This run uses the ASAP7 PDK with modified .lib files. The gates' delay, capacitance and power values were changed, so the results differ from those of the original ASAP7. The other PDK files (.lef, .gds, wire RC) are unchanged.

--- src/rtl/crc5_check_if.sv ---
// Token-body bus between the bit unstuffer, the CRC5 checker and the packet decoder.
// The unstuffer drives the serial side; the checker drives the verdict side.
interface crc5_check_if;
  logic       s_in;
  logic       start;
  logic       endr;
  logic       pause;
  logic       done;
  logic       crc_ok;
  logic       len_err;
  logic [6:0] addr;
  logic [3:0] endp;
  logic       busy;

  modport master (
    output s_in, start, endr, pause,
    input  done, crc_ok, len_err, addr, endp, busy
  );

  modport slave (
    input  s_in, start, endr, pause,
    output done, crc_ok, len_err, addr, endp, busy
  );
endinterface

--- src/rtl/crc5_check.sv ---
// USB token CRC5 checker: runs the x^5+x^2+1 LFSR over the de-stuffed token body,
// captures ADDR/ENDP and issues a registered one-cycle verdict at the end of the body.
module crc5_check #(
  parameter int unsigned NBITS   = 16,
  parameter logic [4:0]  RESIDUE = 5'b01100,
  parameter int unsigned PAYLOAD = 11
) (
  input  logic         clk,
  input  logic         rst_n,
  crc5_check_if.slave  tok
);

  localparam logic [4:0] LP_NBITS   = 5'(NBITS);
  localparam logic [4:0] LP_PAYLOAD = 5'(PAYLOAD);

  typedef enum logic {
    ST_IDLE,
    ST_RECV
  } state_t;

  state_t     r_state;
  state_t     w_state_nxt;
  logic [4:0] r_crc;
  logic [4:0] r_cnt;
  logic [6:0] r_addr;
  logic [3:0] r_endp;
  logic       r_done;
  logic       r_crc_ok;
  logic       r_len_err;

  logic       w_take;
  logic       w_verdict;
  logic [4:0] w_seed;
  logic       w_fb;
  logic [4:0] w_crc_nxt;
  logic [4:0] w_cnt_base;
  logic [4:0] w_cnt_nxt;
  logic [1:0] w_eidx;
  logic [6:0] w_addr_nxt;
  logic [3:0] w_endp_nxt;

  // Datapath for the bit on s_in; a start bit restarts from the seed and bit index 0.
  always_comb begin
    w_seed     = tok.start ? 5'b11111 : r_crc;
    w_fb       = w_seed[4] ^ tok.s_in;
    w_crc_nxt  = {w_seed[3:0], 1'b0} ^ (w_fb ? 5'b00101 : 5'b00000);
    w_cnt_base = tok.start ? '0 : r_cnt;
    w_cnt_nxt  = (w_cnt_base == '1) ? '1 : w_cnt_base + 5'd1;
    w_eidx     = 2'(w_cnt_base - 5'd7);
    w_addr_nxt = tok.start ? '0 : r_addr;
    w_endp_nxt = tok.start ? '0 : r_endp;
    if (w_cnt_base < 5'd7) begin
      w_addr_nxt[w_cnt_base[2:0]] = tok.s_in;
    end else if (w_cnt_base < LP_PAYLOAD) begin
      w_endp_nxt[w_eidx] = tok.s_in;
    end
  end

  always_comb begin
    w_state_nxt = r_state;
    w_take      = 1'b0;
    w_verdict   = 1'b0;
    if (!tok.pause) begin
      if (tok.start) begin
        w_take      = 1'b1;
        w_verdict   = tok.endr;
        w_state_nxt = tok.endr ? ST_IDLE : ST_RECV;
      end else if (r_state == ST_RECV) begin
        w_take = 1'b1;
        if (tok.endr) begin
          w_verdict   = 1'b1;
          w_state_nxt = ST_IDLE;
        end
      end
    end
  end

  always_ff @(posedge clk or negedge rst_n) begin
    if (!rst_n) begin
      r_state <= ST_IDLE;
    end else begin
      r_state <= w_state_nxt;
    end
  end

  always_ff @(posedge clk or negedge rst_n) begin
    if (!rst_n) begin
      r_crc     <= 5'b11111;
      r_cnt     <= '0;
      r_addr    <= '0;
      r_endp    <= '0;
      r_done    <= 1'b0;
      r_crc_ok  <= 1'b0;
      r_len_err <= 1'b0;
    end else begin
      r_done <= w_verdict;
      if (w_take) begin
        r_crc  <= w_crc_nxt;
        r_cnt  <= w_cnt_nxt;
        r_addr <= w_addr_nxt;
        r_endp <= w_endp_nxt;
      end
      if (w_verdict) begin
        r_len_err <= (w_cnt_nxt != LP_NBITS);
        r_crc_ok  <= (w_cnt_nxt == LP_NBITS) && (w_crc_nxt == RESIDUE);
      end
    end
  end

  assign tok.done    = r_done;
  assign tok.crc_ok  = r_crc_ok;
  assign tok.len_err = r_len_err;
  assign tok.addr    = r_addr;
  assign tok.endp    = r_endp;
  assign tok.busy    = (r_state == ST_RECV);

endmodule

--- src/flat_wrapper.sv ---
// flat-port wrapper written by rule: the top's interface ports become plain ports
module crc5_check_flat 
#(
  parameter int unsigned NBITS   = 16,
  parameter logic [4:0]  RESIDUE = 5'b01100,
  parameter int unsigned PAYLOAD = 11
)
  (clk, rst_n, tok_s_in, tok_start, tok_endr, tok_pause, tok_done, tok_crc_ok, tok_len_err, tok_addr, tok_endp, tok_busy);
  crc5_check_if tok_i ();
  input  logic clk;
  input  logic rst_n;
  input wire logic [$bits(tok_i.s_in)-1:0] tok_s_in;
  input wire logic [$bits(tok_i.start)-1:0] tok_start;
  input wire logic [$bits(tok_i.endr)-1:0] tok_endr;
  input wire logic [$bits(tok_i.pause)-1:0] tok_pause;
  output wire logic [$bits(tok_i.done)-1:0] tok_done;
  output wire logic [$bits(tok_i.crc_ok)-1:0] tok_crc_ok;
  output wire logic [$bits(tok_i.len_err)-1:0] tok_len_err;
  output wire logic [$bits(tok_i.addr)-1:0] tok_addr;
  output wire logic [$bits(tok_i.endp)-1:0] tok_endp;
  output wire logic [$bits(tok_i.busy)-1:0] tok_busy;
  assign tok_i.s_in = tok_s_in;
  assign tok_i.start = tok_start;
  assign tok_i.endr = tok_endr;
  assign tok_i.pause = tok_pause;
  assign tok_done = tok_i.done;
  assign tok_crc_ok = tok_i.crc_ok;
  assign tok_len_err = tok_i.len_err;
  assign tok_addr = tok_i.addr;
  assign tok_endp = tok_i.endp;
  assign tok_busy = tok_i.busy;
  crc5_check #(.NBITS(NBITS), .RESIDUE(RESIDUE), .PAYLOAD(PAYLOAD)) u_core (.clk(clk), .rst_n(rst_n), .tok(tok_i));
endmodule
--- config.mk ---
export PLATFORM = asap7
export DESIGN_NAME = crc5_check_flat
export DESIGN_NICKNAME = d
export VERILOG_FILES = /design/src/rtl/crc5_check_if.sv /design/src/rtl/crc5_check.sv /design/src/flat_wrapper.sv
export SDC_FILE = /design/constraint.sdc
export NUM_CORES = 1
export LEC_CHECK = 0
export CAP_MARGIN = 40
export CORE_MARGIN = 1
export CORE_UTILIZATION = 60
export CORNER = TC
export DETAILED_ROUTE_END_ITERATION = 8
export DONT_BUFFER_PORTS = 1
export PLACE_DENSITY_LB_ADDON = 0.1
export REMOVE_ABC_BUFFERS = 1
export SETUP_SLACK_MARGIN = 30.0
export SLEW_MARGIN = 0
export SYNTH_ARGS = -nofsm -noshare
export SYNTH_HDL_FRONTEND = slang
export SYNTH_SLANG_ARGS = --single-unit
export TC_NLDM_LIB_FILES = /design/modified/asap7sc7p5t_AO_RVT_TT_nldm_211120.lib /design/modified/asap7sc7p5t_INVBUF_RVT_TT_nldm_220122.lib /design/modified/asap7sc7p5t_OA_RVT_TT_nldm_211120.lib /design/modified/asap7sc7p5t_SIMPLE_RVT_TT_nldm_211120.lib /design/modified/asap7sc7p5t_SEQ_RVT_TT_nldm_220123.lib
--- constraint.sdc ---
# times in ps, capacitances in fF
create_clock -name clk -period 190 [get_ports clk]
set_input_delay 38 -clock clk [delete_from_list [all_inputs] [get_ports clk]]
set_output_delay 38 -clock clk [all_outputs]
set_load 10 [all_outputs]
--- asap7_excerpts/config.mk ---
# Excerpt of asap7/config.mk
# The design's config.mk overrides what is set with ?=.
export DONT_USE_CELLS          = *x1p*_ASAP7* *xp*_ASAP7*
export DONT_USE_CELLS          += SDF* ICG*
export MIN_ROUTING_LAYER       ?= M2
export MIN_CLK_ROUTING_LAYER   ?= M4
export MAX_ROUTING_LAYER       ?= M7
--- asap7_excerpts/tech.lef ---
# Excerpt of asap7/lef/asap7_tech_1x_201209.lef
LAYER M2
  TYPE ROUTING ;
  DIRECTION HORIZONTAL ;
  WIDTH 0.018 ;
  PITCH 0.045 0.036 ;
END M2
LAYER M3
  TYPE ROUTING ;
  DIRECTION VERTICAL ;
  PITCH 0.036 ;
  WIDTH 0.018 ;
END M3
LAYER M4
  TYPE ROUTING ;
  DIRECTION HORIZONTAL ;
  PITCH 0.048 ;
  WIDTH 0.024 ;
END M4
LAYER M5
  TYPE ROUTING ;
  DIRECTION VERTICAL ;
  PITCH 0.048 ;
  WIDTH 0.024 ;
END M5
LAYER M6
  TYPE ROUTING ;
  DIRECTION HORIZONTAL ;
  PITCH 0.064 ;
  WIDTH 0.032 ;
END M6
LAYER M7
  TYPE ROUTING ;
  DIRECTION VERTICAL ;
  PITCH 0.064 ;
  WIDTH 0.032 ;
  TYPE ROUTING ;
  DIRECTION VERTICAL ;
END M7
# Excerpt of asap7/lef/asap7sc7p5t_28_R_1x_220121a.lef
SITE asap7sc7p5t
  CLASS CORE ;
  SIZE 0.054 BY 0.270 ;
END asap7sc7p5t
--- asap7_excerpts/setRC.tcl ---
# Excerpt of asap7/setRC.tcl
# Resistance in kohm and capacitance in fF, per um of wire. Final timing uses extracted values instead.
set_layer_rc -layer M2 -resistance 4.62311E-02 -capacitance 1.84542E-01
set_layer_rc -layer M3 -resistance 3.63251E-02 -capacitance 1.53955E-01
set_layer_rc -layer M4 -resistance 2.03083E-02 -capacitance 1.89434E-01
set_layer_rc -layer M5 -resistance 1.93005E-02 -capacitance 1.71593E-01
set_layer_rc -layer M6 -resistance 1.18619E-02 -capacitance 1.76146E-01
set_layer_rc -layer M7 -resistance 1.25311E-02 -capacitance 1.47030E-01
set_wire_rc -signal -resistance 3.23151E-02 -capacitance 1.73323E-01
set_wire_rc -clock -resistance 5.13971E-02 -capacitance 1.44549E-01
--- asap7_excerpts/modified/cells.lib ---
/* modified .lib: these are not the original PDK's values */
/* An excerpt, not the whole library; the values are the modified ones that the flow read. Cells:
   for some kinds of gate, the type with the most total area after synthesis (run 1). It also covers
   part of the worst setup path after synthesis (run 1). Some of that path's arcs have their delay
   table, with only the index points near the path's slews and loads. Where several tables fit an
   arc's edges, the slowest sets its delay; tables that set no delay on this path are left out. The
   other tables are samples, cut to their first index points. Units and nominal conditions, the same
   in each file, are given once. Other cells, attributes and tables are omitted. */
/* /design/modified/asap7sc7p5t_AO_RVT_TT_nldm_211120.lib (modified) */
library (asap7sc7p5t_AO_RVT_TT_nldm_211120) {
  delay_model : table_lookup;
  capacitive_load_unit (1,ff);
  leakage_power_unit : "1pW";
  time_unit : "1ps";
  voltage_unit : "1V";
  input_threshold_pct_fall : 50;
  input_threshold_pct_rise : 50;
  nom_voltage : 0.7;
  output_threshold_pct_fall : 50;
  output_threshold_pct_rise : 50;
  slew_lower_threshold_pct_fall : 10;
  slew_lower_threshold_pct_rise : 10;
  slew_upper_threshold_pct_fall : 90;
  slew_upper_threshold_pct_rise : 90;
  lu_table_template (delay_template_7x7_x1) {
    variable_1 : input_net_transition;
    variable_2 : total_output_net_capacitance;
  }
  cell (AO32x1_ASAP7_75t_R) {
    area : 0.11664;
    leakage_power () {
      value : 180.801;
    }
    pin (Y) {
      direction : output;
      function : "(A1 * A2 * A3) + (B1 * B2)";
      max_capacitance : 46.08;
    }
    pin (A1) {
      direction : input;
      capacitance : 0.497375;
    }
    pin (A2) {
      direction : input;
      capacitance : 0.412703;
    }
    pin (A3) {
      direction : input;
      capacitance : 0.460674;
    }
    pin (B1) {
      direction : input;
      capacitance : 0.43862;
    }
    pin (B2) {
      direction : input;
      capacitance : 0.397122;
    }
  }
  cell (AOI21x1_ASAP7_75t_R) {
    area : 0.11664;
    pin (Y) {
      direction : output;
      function : "(!A1 * !B) + (!A2 * !B)";
      max_capacitance : 23.04;
      timing () {
        related_pin : "B";
        timing_sense : negative_unate;
        timing_type : combinational;
        when : "(A1 * !A2)";
        cell_rise (delay_template_7x7_x1) {
          index_1 ("5, 10");
          index_2 ("0.36, 0.72, 1.44");
          values ( \
            "6.95357, 8.11812, 10.4041", \
            "8.14071, 9.28574, 11.6132" \
          );
        }
      }
    }
    pin (A1) {
      direction : input;
      capacitance : 1.10139;
    }
    pin (A2) {
      direction : input;
      capacitance : 0.953656;
    }
    pin (B) {
      direction : input;
      capacitance : 1.12303;
    }
  }
}
/* /design/modified/asap7sc7p5t_INVBUF_RVT_TT_nldm_220122.lib (modified) */
library (asap7sc7p5t_INVBUF_RVT_TT_nldm_211120) {
  lu_table_template (delay_template_7x7_x1) {
    variable_1 : input_net_transition;
    variable_2 : total_output_net_capacitance;
  }
  power_lut_template (power_template_7x7_x1) {
    variable_1 : input_transition_time;
    variable_2 : total_output_net_capacitance;
  }
  cell (BUFx3_ASAP7_75t_R) {
    area : 0.08748;
    leakage_power () {
      value : 345.835;
    }
    pin (Y) {
      direction : output;
      function : "A";
      max_capacitance : 92.16;
      timing () {
        related_pin : "A";
        timing_sense : positive_unate;
        timing_type : combinational;
        cell_fall (delay_template_7x7_x1) {
          index_1 ("5, 10");
          index_2 ("2.88, 5.76, 11.52, 23.04");
          values ( \
            "17.3574, 20.8154, 26.9334, 38.6076", \
            "18.9211, 22.3777, 28.5165, 40.1981" \
          );
        }
      }
    }
    pin (A) {
      direction : input;
      capacitance : 0.579223;
    }
  }
  cell (BUFx6f_ASAP7_75t_R) {
    area : 0.1458;
    pin (Y) {
      direction : output;
      function : "A";
      max_capacitance : 184.32;
      timing () {
        related_pin : "A";
        timing_sense : positive_unate;
        timing_type : combinational;
        cell_rise (delay_template_7x7_x1) {
          index_1 ("10, 20");
          index_2 ("5.76, 11.52");
          values ( \
            "17.3295, 21.2474", \
            "20.3616, 24.2633" \
          );
        }
      }
    }
    pin (A) {
      direction : input;
      capacitance : 1.10664;
    }
  }
  cell (INVx1_ASAP7_75t_R) {
    area : 0.04374;
    leakage_power () {
      value : 116.13;
    }
    pin (Y) {
      direction : output;
      function : "!A";
      max_capacitance : 46.08;
      internal_power () {
        related_pin : "A";
        rise_power (power_template_7x7_x1) {
          index_1 ("5, 10");
          index_2 ("0.72, 1.44, 2.88");
          values ( \
            "0.136165, 0.139728, 0.142135", \
            "0.130185, 0.133547, 0.134576" \
          );
        }
      }
    }
    pin (A) {
      direction : input;
      capacitance : 0.644725;
    }
  }
  cell (INVx3_ASAP7_75t_R) {
    area : 0.0729;
    pin (Y) {
      direction : output;
      function : "!A";
      max_capacitance : 92.16;
      timing () {
        related_pin : "A";
        timing_sense : negative_unate;
        timing_type : combinational;
        cell_fall (delay_template_7x7_x1) {
          index_1 ("10, 20");
          index_2 ("11.52, 23.04");
          values ( \
            "15.6476, 26.6529", \
            "18.8679, 29.7359" \
          );
        }
      }
    }
    pin (A) {
      direction : input;
      capacitance : 1.83753;
    }
  }
}
/* /design/modified/asap7sc7p5t_OA_RVT_TT_nldm_211120.lib (modified) */
library (asap7sc7p5t_OA_RVT_TT_nldm_211120) {
  lu_table_template (delay_template_7x7_x1) {
    variable_1 : input_net_transition;
    variable_2 : total_output_net_capacitance;
  }
  cell (OA211x2_ASAP7_75t_R) {
    area : 0.11664;
    leakage_power () {
      value : 358.088;
    }
    pin (Y) {
      direction : output;
      function : "(A1 * B * C) + (A2 * B * C)";
      max_capacitance : 92.16;
      timing () {
        related_pin : "B";
        timing_sense : positive_unate;
        timing_type : combinational;
        when : "(A1 * A2 * C)";
        cell_fall (delay_template_7x7_x1) {
          index_1 ("20, 40");
          index_2 ("1.44, 2.88");
          values ( \
            "20.8706, 22.9627", \
            "24.8185, 26.8829" \
          );
        }
      }
    }
    pin (A1) {
      direction : input;
      capacitance : 0.658924;
    }
    pin (A2) {
      direction : input;
      capacitance : 0.697826;
    }
    pin (B) {
      direction : input;
      capacitance : 0.531646;
    }
    pin (C) {
      direction : input;
      capacitance : 0.546013;
    }
  }
}
/* /design/modified/asap7sc7p5t_SIMPLE_RVT_TT_nldm_211120.lib (modified) */
library (asap7sc7p5t_SIMPLE_RVT_TT_nldm_211120) {
  lu_table_template (delay_template_7x7_x1) {
    variable_1 : input_net_transition;
    variable_2 : total_output_net_capacitance;
  }
  power_lut_template (power_template_7x7_x1) {
    variable_1 : input_transition_time;
    variable_2 : total_output_net_capacitance;
  }
  cell (AND3x1_ASAP7_75t_R) {
    area : 0.08748;
    leakage_power () {
      value : 295.227;
    }
    pin (Y) {
      direction : output;
      function : "(A * B * C)";
      max_capacitance : 46.08;
      timing () {
        related_pin : "A";
        timing_sense : positive_unate;
        timing_type : combinational;
        cell_rise (delay_template_7x7_x1) {
          index_1 ("5, 10, 20");
          index_2 ("0.72, 1.44, 2.88");
          values ( \
            "17.5226, 20.5485, 25.7234", \
            "18.5592, 21.623, 26.7384", \
            "20.8521, 23.8278, 28.9936" \
          );
        }
      }
      internal_power () {
        related_pin : "C";
        rise_power (power_template_7x7_x1) {
          index_1 ("5, 10");
          index_2 ("0.72, 1.44, 2.88");
          values ( \
            "0.0788428, 0.0822821, 0.0859786", \
            "0.0762502, 0.0795318, 0.0832505" \
          );
        }
      }
    }
    pin (A) {
      direction : input;
      capacitance : 0.572062;
    }
    pin (B) {
      direction : input;
      capacitance : 0.536425;
    }
    pin (C) {
      direction : input;
      capacitance : 0.535721;
    }
  }
  cell (NAND2x1_ASAP7_75t_R) {
    area : 0.08748;
    leakage_power () {
      value : 215.316;
    }
    pin (Y) {
      direction : output;
      function : "(!A) + (!B)";
      max_capacitance : 46.08;
      timing () {
        related_pin : "A";
        timing_sense : negative_unate;
        timing_type : combinational;
        cell_rise (delay_template_7x7_x1) {
          index_1 ("5, 10");
          index_2 ("0.72, 1.44, 2.88");
          values ( \
            "8.61299, 11.0733, 15.8719", \
            "10.0368, 12.5778, 17.3604" \
          );
        }
      }
    }
    pin (A) {
      direction : input;
      capacitance : 1.15851;
    }
    pin (B) {
      direction : input;
      capacitance : 1.15869;
    }
  }
  cell (NOR2x1_ASAP7_75t_R) {
    area : 0.08748;
    leakage_power () {
      value : 192.848;
    }
    pin (Y) {
      direction : output;
      function : "(!A * !B)";
      max_capacitance : 46.08;
      timing () {
        related_pin : "A";
        timing_sense : negative_unate;
        timing_type : combinational;
        cell_rise (delay_template_7x7_x1) {
          index_1 ("5, 10, 20");
          index_2 ("0.72, 1.44");
          values ( \
            "8.83134, 11.501", \
            "10.2621, 12.9529", \
            "12.5337, 15.5278" \
          );
        }
      }
    }
    pin (A) {
      direction : input;
      capacitance : 0.911238;
    }
    pin (B) {
      direction : input;
      capacitance : 0.925634;
    }
  }
  cell (OR3x1_ASAP7_75t_R) {
    area : 0.08748;
    leakage_power () {
      value : 175.84;
    }
    pin (Y) {
      direction : output;
      function : "(A) + (B) + (C)";
      max_capacitance : 46.08;
      timing () {
        related_pin : "A";
        timing_sense : positive_unate;
        timing_type : combinational;
        cell_rise (delay_template_7x7_x1) {
          index_1 ("5, 10");
          index_2 ("0.72, 1.44");
          values ( \
            "9.44634, 11.6191", \
            "10.6361, 12.8048" \
          );
        }
      }
    }
    pin (A) {
      direction : input;
      capacitance : 0.561934;
    }
    pin (B) {
      direction : input;
      capacitance : 0.525409;
    }
    pin (C) {
      direction : input;
      capacitance : 0.525681;
    }
  }
  cell (TIEHIx1_ASAP7_75t_R) {
    area : 0.04374;
    leakage_power () {
      value : 1.94657;
    }
    pin (H) {
      direction : output;
      function : "1";
    }
  }
}
/* /design/modified/asap7sc7p5t_SEQ_RVT_TT_nldm_220123.lib (modified) */
library (asap7sc7p5t_SEQ_RVT_TT_nldm_220123) {
  lu_table_template (delay_template_7x7) {
    variable_1 : input_net_transition;
    variable_2 : total_output_net_capacitance;
  }
  power_lut_template (passive_power_template_7x1) {
    variable_1 : input_transition_time;
  }
  cell (DFFASRHQNx1_ASAP7_75t_R) {
    area : 0.37908;
    leakage_power () {
      value : 438.604;
    }
    pin (QN) {
      direction : output;
      function : "IQN";
      max_capacitance : 46.08;
      timing () {
        related_pin : "CLK";
        timing_sense : non_unate;
        timing_type : rising_edge;
        cell_rise (delay_template_7x7) {
          index_1 ("5, 10");
          index_2 ("0.72, 1.44");
          values ( \
            "42.5674, 46.8723", \
            "43.9989, 48.3023" \
          );
        }
      }
    }
    pin (CLK) {
      direction : input;
      capacitance : 0.495302;
      internal_power () {
        when : "(!D * !RESETN * !SETN * !QN)";
        rise_power (passive_power_template_7x1) {
          index_1 ("5, 10");
          values ( \
            "0.213611, 0.211286" \
          );
        }
      }
    }
    pin (D) {
      direction : input;
      capacitance : 0.600997;
    }
    pin (RESETN) {
      direction : input;
      capacitance : 0.791575;
    }
    pin (SETN) {
      direction : input;
      capacitance : 1.15501;
    }
    ff (IQN,IQNN) {
      clear : "!SETN";
      clocked_on : "CLK";
      next_state : "!D";
      preset : "!RESETN";
    }
  }
}
The following results are with the modified .lib, not the original.
Word level (Yosys, flattened, before mapping)
Index checks and enable logic that the tools add are counted.
{"block": "word_totals", "register_bits": 25, "ram_bits": 0, "in_bits": 6, "latchBits": 0, "mem_count": 0, "elab_cells": 50, "out_inout_bits": 15, "romBits": 0}
{"block": "op_classes", "n_eq_ne": 4, "reduce_logical": 3, "n_addsub": 2, "n_mul": 0, "div_mod_pow": 0, "n_lt_le_gt_ge": 6, "n_mux": 25, "shift": 0, "bitwise": 2}
{"operator": "5-bit 2-to-1 mux", "count": 3}
{"operator": "7-bit 2-to-1 mux", "count": 2}
{"operator": "1-bit 2-to-1 mux", "count": 12}
{"operator": "4-bit 2-to-1 mux", "count": 3}
{"operator": "5-bit == test, second input constant", "count": 2}
{"operator": "7-bit bitwise mux", "count": 1}
{"operator": "5-bit by 1-bit adder with 5-bit output, second input constant", "count": 1}
{"operator": "5-bit by 4-bit == test with 1-bit output, second input constant", "count": 1}
{"operator": "5-bit by 3-bit less-than comparator with 1-bit output, second input constant", "count": 1}
{"operator": "5-bit by 4-bit less-than comparator with 1-bit output, second input constant", "count": 1}
{"operator": "5-bit != test, second input constant", "count": 1}
{"operator": "5-bit bitwise XOR", "count": 1}
{"operator": "4-bit bitwise mux", "count": 1}
{"operator": "3-bit by 4-bit less-than comparator with 1-bit output, second input constant", "count": 1}
{"operator": "1-bit demux with 3-bit select", "count": 1}
{"operator": "3-bit by 1-bit >= comparator with 1-bit output, second input constant", "count": 1}
{"operator": "1-bit logical AND", "count": 3}
{"operator": "2-bit by 3-bit less-than comparator with 1-bit output, second input constant", "count": 1}
{"operator": "3-bit 2-to-1 mux", "count": 1}
{"operator": "1-bit demux with 2-bit select", "count": 1}
{"operator": "2-bit by 1-bit >= comparator with 1-bit output, second input constant", "count": 1}
{"operator": "2-bit subtractor, second input constant", "count": 1}
{"operator": "1-bit bitwise XOR", "count": 1}

Logic depth before layout (Yosys ltp)
Gate-level depths: netlist (run 1).
{"block": "depth", "ltp_word": 9, "mapped_depth": 6, "depth_no_buf": 4}

Worst setup path before layout (run 1)
Ideal clock, no wire load.
{"block": "synth_path", "path_kind": "register -> register", "from": "reg u_core.r_state (netlist: u_core.tok.busy)", "to": "reg u_core.r_cnt[2]", "required_time_ps": 173.2, "arrival_time_ps": 152.6, "slack_ps": 20.6, "path_stages_with_launch": 7, "synth_period_minus_slack_ps": 169.4, "n_path_buf": 2, "setup_time_ps": 16.8, "path_cell_list": "DFFASRHQNx1 > BUFx6f > INVx3 > OA21x2 > BUFx3 > OA211x2 > AOI21x1"}
{"block": "synth_between", "elab_chain_cells": 3}
{"element": "start, declared", "line": "crc5_check.sv:21", "rtl": "state_t r_state;"}
{"element": "start signal, assigned", "line": "crc5_check.sv:82", "rtl": "r_state <= w_state_nxt;"}
{"element": "1-bit 2-to-1 mux", "line": "crc5_check.sv:68", "rtl": "end else if (r_state == ST_RECV) begin"}
{"element": "1-bit 2-to-1 mux", "line": "crc5_check.sv:64", "rtl": "if (tok.start) begin"}
{"element": "1-bit 2-to-1 mux", "line": "crc5_check.sv:63", "rtl": "if (!tok.pause) begin"}
{"element": "end signal, assigned", "line": "crc5_check.sv:99", "rtl": "r_cnt <= w_cnt_nxt;"}
{"element": "end, declared", "line": "crc5_check.sv:24", "rtl": "logic [4:0] r_cnt;"}
No other way between the ends.
A chain may end at the register's enable or synchronous reset.

Final worst setup path (run 1)
{"block": "layout_path", "from": "reg u_core.r_state (netlist: u_core.tok.busy)", "to": "out tok_busy"}
{"element": "end, declared", "line": "flat_wrapper.sv:21", "rtl": "output wire logic [$bits(tok_i.busy)-1:0] tok_busy;"}
No word-level cell between the ends.

Use of the excerpt's cells after synthesis (run 1)
{"cell": "DFFASRHQNx1", "count": 25, "area_um2": 9.477}
{"cell": "INVx1", "count": 24, "area_um2": 1.050}
{"cell": "AND3x1", "count": 9, "area_um2": 0.787}
{"cell": "AO32x1", "count": 6, "area_um2": 0.700}
{"cell": "AOI21x1", "count": 6, "area_um2": 0.700}
{"cell": "BUFx3", "count": 7, "area_um2": 0.612}
{"cell": "NAND2x1", "count": 7, "area_um2": 0.612}
{"cell": "OA211x2", "count": 5, "area_um2": 0.583}
{"cell": "NOR2x1", "count": 6, "area_um2": 0.525}
{"cell": "OR3x1", "count": 6, "area_um2": 0.525}
{"cell": "BUFx6f", "count": 3, "area_um2": 0.437}
{"cell": "INVx3", "count": 2, "area_um2": 0.146}
{"cell": "TIEHIx1", "count": 1, "area_um2": 0.044}
{"cell": "types not in the excerpt (17)", "count": 49, "area_um2": 5.628}
{"cell": "all cells", "count": 156, "area_um2": 21.826}

Slew, load and delay along the worst setup path after synthesis (run 1)
Ideal clock, no wire load.
{"block": "synth_path_start", "path_kind": "register -> register", "launch_clock_arrival_ps": 0.0}
{"cell": "DFFASRHQNx1", "arc": "CLK->QN", "edge_in_out": "rise->rise", "in_slew_ps": 0.0, "load_fF": 1.11, "cell_delay_ps": 43.4, "out_arrival_ps": 43.4}
{"cell": "BUFx6f", "arc": "A->Y", "edge_in_out": "rise->rise", "in_slew_ps": 19.1, "load_fF": 6.12, "cell_delay_ps": 20.3, "out_arrival_ps": 63.8}
{"cell": "INVx3", "arc": "A->Y", "edge_in_out": "rise->fall", "in_slew_ps": 12.3, "load_fF": 12.07, "cell_delay_ps": 16.9, "out_arrival_ps": 80.7}
{"cell": "OA21x2", "arc": "A1->Y", "edge_in_out": "fall->fall", "in_slew_ps": 25.6, "load_fF": 1.73, "cell_delay_ps": 15.4, "out_arrival_ps": 96.1}
{"cell": "BUFx3", "arc": "A->Y", "edge_in_out": "fall->fall", "in_slew_ps": 6.5, "load_fF": 10.71, "cell_delay_ps": 26.5, "out_arrival_ps": 122.6}
{"cell": "OA211x2", "arc": "B->Y", "edge_in_out": "fall->fall", "in_slew_ps": 25.9, "load_fF": 1.12, "cell_delay_ps": 21.6, "out_arrival_ps": 144.2}
{"cell": "AOI21x1", "arc": "B->Y", "edge_in_out": "fall->rise", "in_slew_ps": 7.5, "load_fF": 0.60, "cell_delay_ps": 8.3, "out_arrival_ps": 152.6}
{"block": "synth_capture", "arrival_time_ps": 152.6, "required_time_ps": 173.2, "slack_ps": 20.6}

The following results are with the modified .lib, not the original.
==> impl_metrics.json, run 1 <==
{
  "pin_count": 21,
  "die-area_um2": 64.5,
  "die_w_um": 8.03,
  "rsz0062_at_grt": "yes",
  "place_area_um2": 24.3,
  "multiInputGateArea_um2": 10.6,
  "vias": 1751,
  "yosysUniqueCellTypes": 30,
  "min_path_cells": 2,
  "crit_fanout": 2,
  "finalHoldViolations": 0,
  "worst_pin_slew_ps": 115,
  "cts_max_level": 1,
  "syn_avg_cell_area_um2": 0.140,
  "drive_gt1_frac": 0.425,
  "start_kind": "flip-flop",
  "r2r-end": "u_core.tok.endp[2]",
  "layout_worst_path_cycle_share": 1.03,
  "core_um2": 35.6,
  "numCtsBuffers": 3,
  "die_y_um": 8.03,
  "status": "complete, but fails checks",
  "cts-root-buf": "BUFx2",
  "wl_um": 448,
  "finalInstanceArea_um2": 28.2,
  "relSlewSlack": 0.640,
  "violations": "setup timing",
  "initial_core_util": 0.613,
  "whs_ps": 0.149,
  "skew_ps": 7.32,
  "grt_pass1_wl_um": 735,
  "p_per_area_nw_per_um2": 13900,
  "setup_viol": 1,
  "viasPerCell": 6.79,
  "leakage_nw": 43.2,
  "place.gp.congestion": 0.492,
  "cp.required_ps": 152,
  "post-route-min-period_ps": 196,
  "ys_seq_area_frac": 0.434,
  "ys_warn_count": 1,
  "overflow": 0,
  "cap_violations": 0,
  "synth_flop_cell": "DFFASRHQNx1",
  "fin_setup_tns_ps": -6.14,
  "max_freq_ghz": 5.10,
  "drtIter0Drc": 45,
  "power_mw": 0.393,
  "fin_cells": 258,
  "final_util": 0.792,
  "wl_per_cell_um": 1.74,
  "r2r-start": "u_core.tok.busy",
  "fillCellCount": 159,
  "path_clk_slew_ps": 47,
  "first_pass_iters": 4,
  "seqCellArea_um2": 9.48,
  "peakVddDrop_v": 0.00514,
  "dp_hpwl_um": 302,
  "clockBufferDepth": 2,
  "fin_nets": 221,
  "hold_start": "tok_start",
  "tritoncts": "done",
  "crit_type": "reg -> out",
  "crit_path_end_kind": "output port",
  "hold_end": "u_core.tok.addr[0]",
  "post-place-cells": 228,
  "cts_sinks": 25,
  "detail-route-antenna-nets": 0,
  "ys_seq_elements": 25,
  "port_buffers": 0,
  "netlist_area_um2": 21.8,
  "num_rows": 22,
  "r2r_slack_ps": 0.3,
  "grtUsageTotal": 0.0866,
  "r2r_cells": 6,
  "hold_class": "in -> reg",
  "arrival_ps": 158,
  "n_antenna_cell": 0,
  "synthArstFlopShare": 1.00,
  "area_growth_pct": 29.3,
  "slew_viol_final": 0,
  "worst_slack_ps": -6.14,
  "mostFrequentLayoutCells": "25 x BUFx3, 25 x DFFASRHQNx1, 25 x TIEHIx1",
  "route.detailed.drc": 0,
  "grt_pass1_vias": 1561,
  "insertion_delay_ps": 49,
  "detailedPlace.worstSlack_ps": 18.0,
  "synth_cells": 156,
  "grt_max_degree": 26
}
## registers in the layout, indices dropped and copies added (netlist names)
name,cells
u_core.tok.len_err,1
u_core.r_crc,5
u_core.tok.endp,4
u_core.tok.busy,1
u_core.r_cnt,5
u_core.tok.done,1
u_core.tok.crc_ok,1
u_core.tok.addr,7
## cell families after synthesis
kind of cell	Yosys count	synth area share
AOI/OAI and AO/OA	43	0.232
buffers and inverters	37	0.106
DFF	25	0.434
other	1	0.00200
and+or+nand+nor	50	0.225
## synthesized netlist by cell type (all sizes together) (3+ instances only)
cell       number  share of area
INV            26          0.055
DFFASRHQN      25           0.43
BUF            11          0.051
AND3            9          0.036
AO21            9          0.038
AND2            7          0.028
NAND2           7          0.028
AO32            6          0.032
AOI21           6          0.032
NOR2            6          0.024
OR3             6          0.024
OA211           5          0.027
OA21            5          0.023
AND4            4          0.019
OAI21           4          0.021
AND5            3          0.024
AOI22           3          0.020
OR2             3          0.012
## final cells by class
cell class / count / area share
multi-input cells: 94 / 0.375
clock buffers: 3 / 0.00775
inverters: 26 / 0.0543
clock inverters: 1 / 0.00310
tie cells: 25 / 0.0388
well taps: 44 / 0.0455
repair buffers: 40 / 0.140
flip-flops and latches: 25 / 0.336
## critical path: stages, from the launching register on
cell	delay, ps
DFFASRHQNx1	58
BUFx3	23
INVx3	8
BUFx6f	19
## how the worst max path moves through the flow
stage                     from                  to
2_1_floorplan  u_core.r_cnt[2]  u_core.tok.endp[0]
6_report       u_core.tok.busy            tok_busy
3_3_place_gp   u_core.r_cnt[0]  u_core.tok.addr[2]
4_1_cts        u_core.tok.busy            tok_busy
5_1_grt        u_core.tok.busy            tok_busy
3_5_place_dp   u_core.r_cnt[0]  u_core.tok.addr[2]
## timing repair
action / 4_1_cts / 5_1_grt
gates resized for setup: 43 / 2
hold endpoints to repair: 37 / 1
gates cloned: 1 / 0
setup buffers: 13 / 6
hold buffers: 5 / 1
pin swaps: 9 / 7
endpoints found under the setup margin: 34 / 38
## per-layer routing
layer  up-vias  wire (um)  share of wire  GRT usage
M7           -          0              0          0
M6           0          0              0          0
M5           0          6          0.013     0.0159
M4          12         67           0.15     0.0245
M3         161        227           0.51      0.182
M2         945        146           0.33      0.198
M1         633          -              -          -
## power breakdown
group | internal, mW | switching (mW) | total (mW)
clock network | 0.0178 | 0.0518 | 0.0696
logic | 0.0752 | 0.120 | 0.195
registers | 0.110 | 0.0183 | 0.128
Power figures use the tool's default switching activity.
==> run 2: changes to the inputs <==
- PLACE_DENSITY: unset -> 0.78
- PLACE_DENSITY_LB_ADDON: 0.1 -> unset
The following results are with the modified .lib, not the original.
==> run 2 against run 1 <==
First-iteration DRC count decreased by 40%. Clock-buffer cell count is the same. Register-to-register slack improved by 9.9 ps. Maximum frequency up 6.5%. Final area increased by 2.7%. The run now ends clean.
==> impl_metrics.json, run 2 (synthesized netlist as in run 1, its figures left out) <==
{
  "status": "finished clean",
  "finalInstanceArea_um2": 29.0,
  "final_common_cell": "BUFx3",
  "detailedPlace.worstSlack_ps": 11.8,
  "pin_count": 21,
  "cts_max_level": 1,
  "largest_reg_flops": 7,
  "wl_um": 526,
  "crit_fanout": 2,
  "insertion_delay_ps": 48,
  "core_um2": 35.6,
  "crit_type": "reg -> out",
  "grtUsageTotal": 0.101,
  "r2r_cells": 5,
  "n_antenna_cell": 0,
  "viasPerCell": 6.90,
  "wl_m2_um": 160,
  "place_area_um2": 24.0,
  "detail-route-antenna-nets": 0,
  "fin_cells": 262,
  "die-area_um2": 64.5,
  "leakage_nw": 45.8,
  "worst_pin_slew_ps": 112,
  "wl_m3_um": 263,
  "area_growth_pct": 32.8,
  "hold_start": "tok_s_in",
  "p_per_area_nw_per_um2": 13900,
  "power_mw": 0.403,
  "die_y_um": 8.03,
  "fillCellCount": 131,
  "grt_max_degree": 26,
  "crit_path_end_kind": "output port",
  "initial_core_util": 0.613,
  "path_clk_slew_ps": 42,
  "grt_pass1_vias": 1615,
  "setup_viol": 0,
  "dp_hpwl_um": 304,
  "critical_path.startpoint": "u_core.tok.busy",
  "final_util": 0.814,
  "peakVddDrop_v": 0.00621,
  "die_w_um": 8.03,
  "numCtsBuffers": 3,
  "wl_per_cell_um": 2.01,
  "finalHoldViolations": 0,
  "cp.required_ps": 152,
  "num_rows": 22,
  "post-place-cells": 224,
  "cts_sinks": 25,
  "max_freq_ghz": 5.43,
  "place.gp.congestion": 0.522,
  "dr_wl_m4_um": 86,
  "r2r-start": "u_core.r_cnt[3]",
  "worst_slack_ps": 5.85,
  "skew_ps": 5.51,
  "route.detailed.drc": 0,
  "fin_nets": 225,
  "cap_violations": 0,
  "port_buffers": 0,
  "post-route-min-period_ps": 184,
  "tritoncts": "done",
  "drive_gt1_frac": 0.454,
  "slew_viol_final": 0,
  "mostFrequentLayoutCells": "27 x BUFx3, 25 x DFFASRHQNx1, 25 x TIEHIx1",
  "whs_ps": 3.90,
  "hold_class": "in -> reg",
  "first_pass_iters": 4,
  "r2r_slack_ps": 10,
  "overflow": 0,
  "rsz0062_at_grt": "yes",
  "clockBufferDepth": 2,
  "drtIter0Drc": 27,
  "cts-root-buf": "BUFx2",
  "min_path_cells": 2,
  "arrival_ps": 146,
  "fin_setup_tns_ps": 0,
  "vias": 1808,
  "grt_pass1_wl_um": 820,
  "start_kind": "flip-flop",
  "relSlewSlack": 0.652,
  "layout_worst_path_cycle_share": 0.969
}
## run 2: cell count changes in the layout (fill, tap and decap cells not counted), moves of 2 or more
cell,change
BUFx3,+2
NOR2x2,+2
INVx2,+2
NOR2x1,-2
## run 2: layer usage
metal	part of all wire	track usage
M4	0.16	0.0308
M5	0.029	0.0403
M7	0	0
M6	0	0
M3	0.50	0.208
M2	0.30	0.217
## run 2: final cells by class
type	count	area (um2)	share of cell area
tie	25	1.09	0.0377
sequential	25	9.48	0.327
clock buffer	3	0.219	0.00755
timing repair buffer	44	4.37	0.151
clock inverter	1	0.0583	0.00201
multi-input combinational	94	10.9	0.377
inverter	26	1.55	0.0533
tap	44	1.28	0.0443
## run 2: worst paths after layout
path,endpoint
max reg2reg,u_core.tok.addr[6]
max in group asynchronous,u_core.r_crc[3]
min in group asynchronous,u_core.tok.addr[5]
min,u_core.tok.endp[2]
max,tok_busy
min reg2reg,u_core.r_crc[3]
## run 2: repair_timing
action | CTS | global route
hold endpoints to repair | 37 | 2
hold buffers | 5 | 1
endpoints found under the setup margin | 36 | 36
setup buffers | 21 | 6
cloned | 1 | 0
gates resized for setup | 42 | 9
pin swaps | 20 | 7
## run 2: report_power, final
part / total, mW / leakage (nW) / internal [mW] / switching (mW)
Combinational: 0.212 / 39.1 / 0.0803 / 0.132
Sequential: 0.125 / 6.18 / 0.110 / 0.0156
Clock: 0.0651 / 0.462 / 0.0164 / 0.0487
Total: 0.403 / 45.8 / 0.206 / 0.196
## run 2: worst max-delay path, cell delays in order, from the launching register on
cell and delay, ps:
DFFASRHQNx1 65, INVx3 12, BUFx6f 21
==> run 3: changes to the inputs <==
- CTS_BUF_LIST: unset -> BUFx8_ASAP7_75t_R
The following results are with the modified .lib, not the original.
==> run 3 against run 2 <==
Clock skew is 3.2 ps lower. Final cell count is 0.76% lower. Critical path depth is 3 higher. Sequential share of layout area is 0.42 points higher. Wire length is 2.7% lower. Global-route usage is 1.1 points lower. Non-clock buffer count is 2 lower. Sequential cell count stayed put.
==> impl_metrics.json, run 3 (synthesized netlist as in run 1, its figures left out) <==
{
  "arrival_ps": 213,
  "drive_gt1_frac": 0.426,
  "layout_worst_path_cycle_share": 0.921,
  "cap_violations": 0,
  "power.share.switching": 0.450,
  "n_antenna_cell": 0,
  "p_per_area_nw_per_um2": 15000,
  "mostFrequentLayoutCells": "27 x BUFx3, 25 x DFFASRHQNx1, 25 x TIEHIx1",
  "r2r-start": "u_core.tok.busy",
  "die_w_um": 8.03,
  "multiInputGateArea_um2": 10.4,
  "crit_fanout": 5,
  "grt_pass1_wl_um": 756,
  "drtIter0Drc": 63,
  "peakVddDrop_v": 0.00649,
  "cp.required_ps": 228,
  "fin_setup_tns_ps": 0,
  "slowest_stage": "DFFASRHQNx1",
  "area_growth_pct": 31.1,
  "cts_max_level": 1,
  "post-route-min-period_ps": 175,
  "grt-busiest-layer": "M2",
  "num_rows": 22,
  "grtUsageTotal": 0.0903,
  "relSlewSlack": 0.654,
  "r2r_slack_ps": 15,
  "port_buffers": 0,
  "initial_core_util": 0.613,
  "numCtsBuffers": 3,
  "min_path_cells": 2,
  "crit_family": "flip-flops",
  "seqCellArea_um2": 9.48,
  "largest_reg_flops": 7,
  "setup_viol": 0,
  "grt_max_degree": 26,
  "leakage_nw": 44.5,
  "p_sw_mw": 0.193,
  "grtUsagem3": 0.189,
  "route.detailed.drc": 0,
  "overflow": 0,
  "place_area_um2": 24.0,
  "viasPerCell": 6.77,
  "crit_path_end_kind": "flip-flop",
  "place.gp.congestion": 0.522,
  "power_mw": 0.428,
  "comb_power_share": 0.462,
  "fillCellCount": 151,
  "core_um2": 35.6,
  "slew_viol_final": 0,
  "p_int_mw": 0.235,
  "slowest_delay_ps": 59,
  "dp_hpwl_um": 304,
  "pwr-share-clk": 0.237,
  "clockBufferDepth": 2,
  "vias": 1760,
  "finalHoldViolations": 0,
  "use_m4": 0.0296,
  "rsz0062_at_grt": "yes",
  "wl_um": 512,
  "fin_nets": 223,
  "final_util": 0.804,
  "insertion_delay_ps": 43,
  "tritoncts": "done",
  "r2r_cells": 5,
  "first_pass_iters": 3,
  "max_freq_ghz": 5.71,
  "final_common_cell": "BUFx3",
  "crit_type": "reg -> reg",
  "whs_ps": 1.30,
  "detail-route-antenna-nets": 0,
  "hold_end": "u_core.tok.endp[1]",
  "finalInstanceArea_um2": 28.6,
  "cts-root-buf": "BUFx8",
  "skew_ps": 2.31,
  "cts_sinks": 25,
  "path_clk_slew_ps": 17,
  "wl_per_cell_um": 1.97,
  "hold_start": "tok_s_in",
  "hold_class": "in -> reg",
  "start_kind": "flip-flop",
  "path_cells": "BUFx3 > OR4x1 > OR2x2 > OA211x2 > AO21x2",
  "die_y_um": 8.03,
  "pwr-share-seq": 0.301,
  "pin_count": 21,
  "worst_pin_slew_ps": 111,
  "die-area_um2": 64.5,
  "m2_usage": 0.203,
  "r2r-end": "u_core.tok.addr[3]",
  "crit_buf_inv": 1,
  "status": "finished clean",
  "grt_pass1_vias": 1557
}
[run 3: changes by cell type in the layout (fill, tap and decap cells not counted), sizes merged]
cell,previous run,this run
BUF,47,45
[run 3: worst max path at each step]
| stage | startpoint | endpoint | slack [ps] | cells after the start |
|---|---|---|---|---|
| 4_1_cts | u_core.tok.busy | tok_busy | 19 | 2 |
| 2_1_floorplan | u_core.r_cnt[2] | u_core.tok.endp[0] | -1 | 4 |
| 5_1_grt | u_core.tok.busy | u_core.tok.endp[2] | 13 | 5 |
| 6_report | u_core.tok.busy | u_core.tok.addr[3] | 15 | 5 |
| 3_5_place_dp | u_core.tok.busy | u_core.r_crc[2] | 12 | 3 |
| 3_3_place_gp | u_core.tok.busy | u_core.r_crc[2] | 18 | 3 |
[run 3: metrics by stage]
stage | cells | setup slack (ps)
finish | 260 | 15.0
CTS | 249 | 19.0
floorplan | 169 | -1.08
global placement | 224 | 18.0
detailed placement | 224 | 11.8
global route | 260 | 12.9
[run 3: power groups by stage]
stage	sequential [mW]	combinational, mW	clock, mW
6_report	0.129	0.198	0.102
5_1_grt	0.130	0.203	0.106
4_1_cts	0.127	0.181	0.102
3_5_place_dp	0.132	0.152	0
3_3_place_gp	0.131	0.149	0
2_1_floorplan	0.140	0.116	0
[run 3: timing repair]
| action | 4_1_cts | 5_1_grt |
|---|---|---|
| cloned | 0 | 1 |
| pin swaps | 15 | 10 |
| endpoints found under the hold margin | 28 | 1 |
| endpoints found under the setup margin | 34 | 34 |
| hold buffers | 3 | 1 |
| resized for setup | 30 | 11 |
| setup buffers | 18 | 9 |
[run 3: cell type report]
| type | instances | share of cell area |
|---|---|---|
| multi-input combinational | 94 | 0.363 |
| inverter | 26 | 0.0535 |
| tie | 25 | 0.0382 |
| sequential | 25 | 0.331 |
| timing repair buffer | 42 | 0.149 |
| clock buffer | 3 | 0.0183 |
| clock inverter | 1 | 0.00204 |
| tap | 44 | 0.0448 |
[run 3: worst register-to-register path, delay by kind of cell (launching register included)]
family | cells | stage delay (ps)
and+or+nand+nor | 2 | 47
buffers and inverters | 1 | 29
DFF | 1 | 59
AOI/OAI and AO/OA | 2 | 37
[run 3: layer usage]
layer  vias to the layer above  routed length (um)
M1                         638                   -
M2                         951                 163
M3                         158                 266
M4                          13                  73
M5                           0                   9
M6                           0                   0
M7                           -                   0
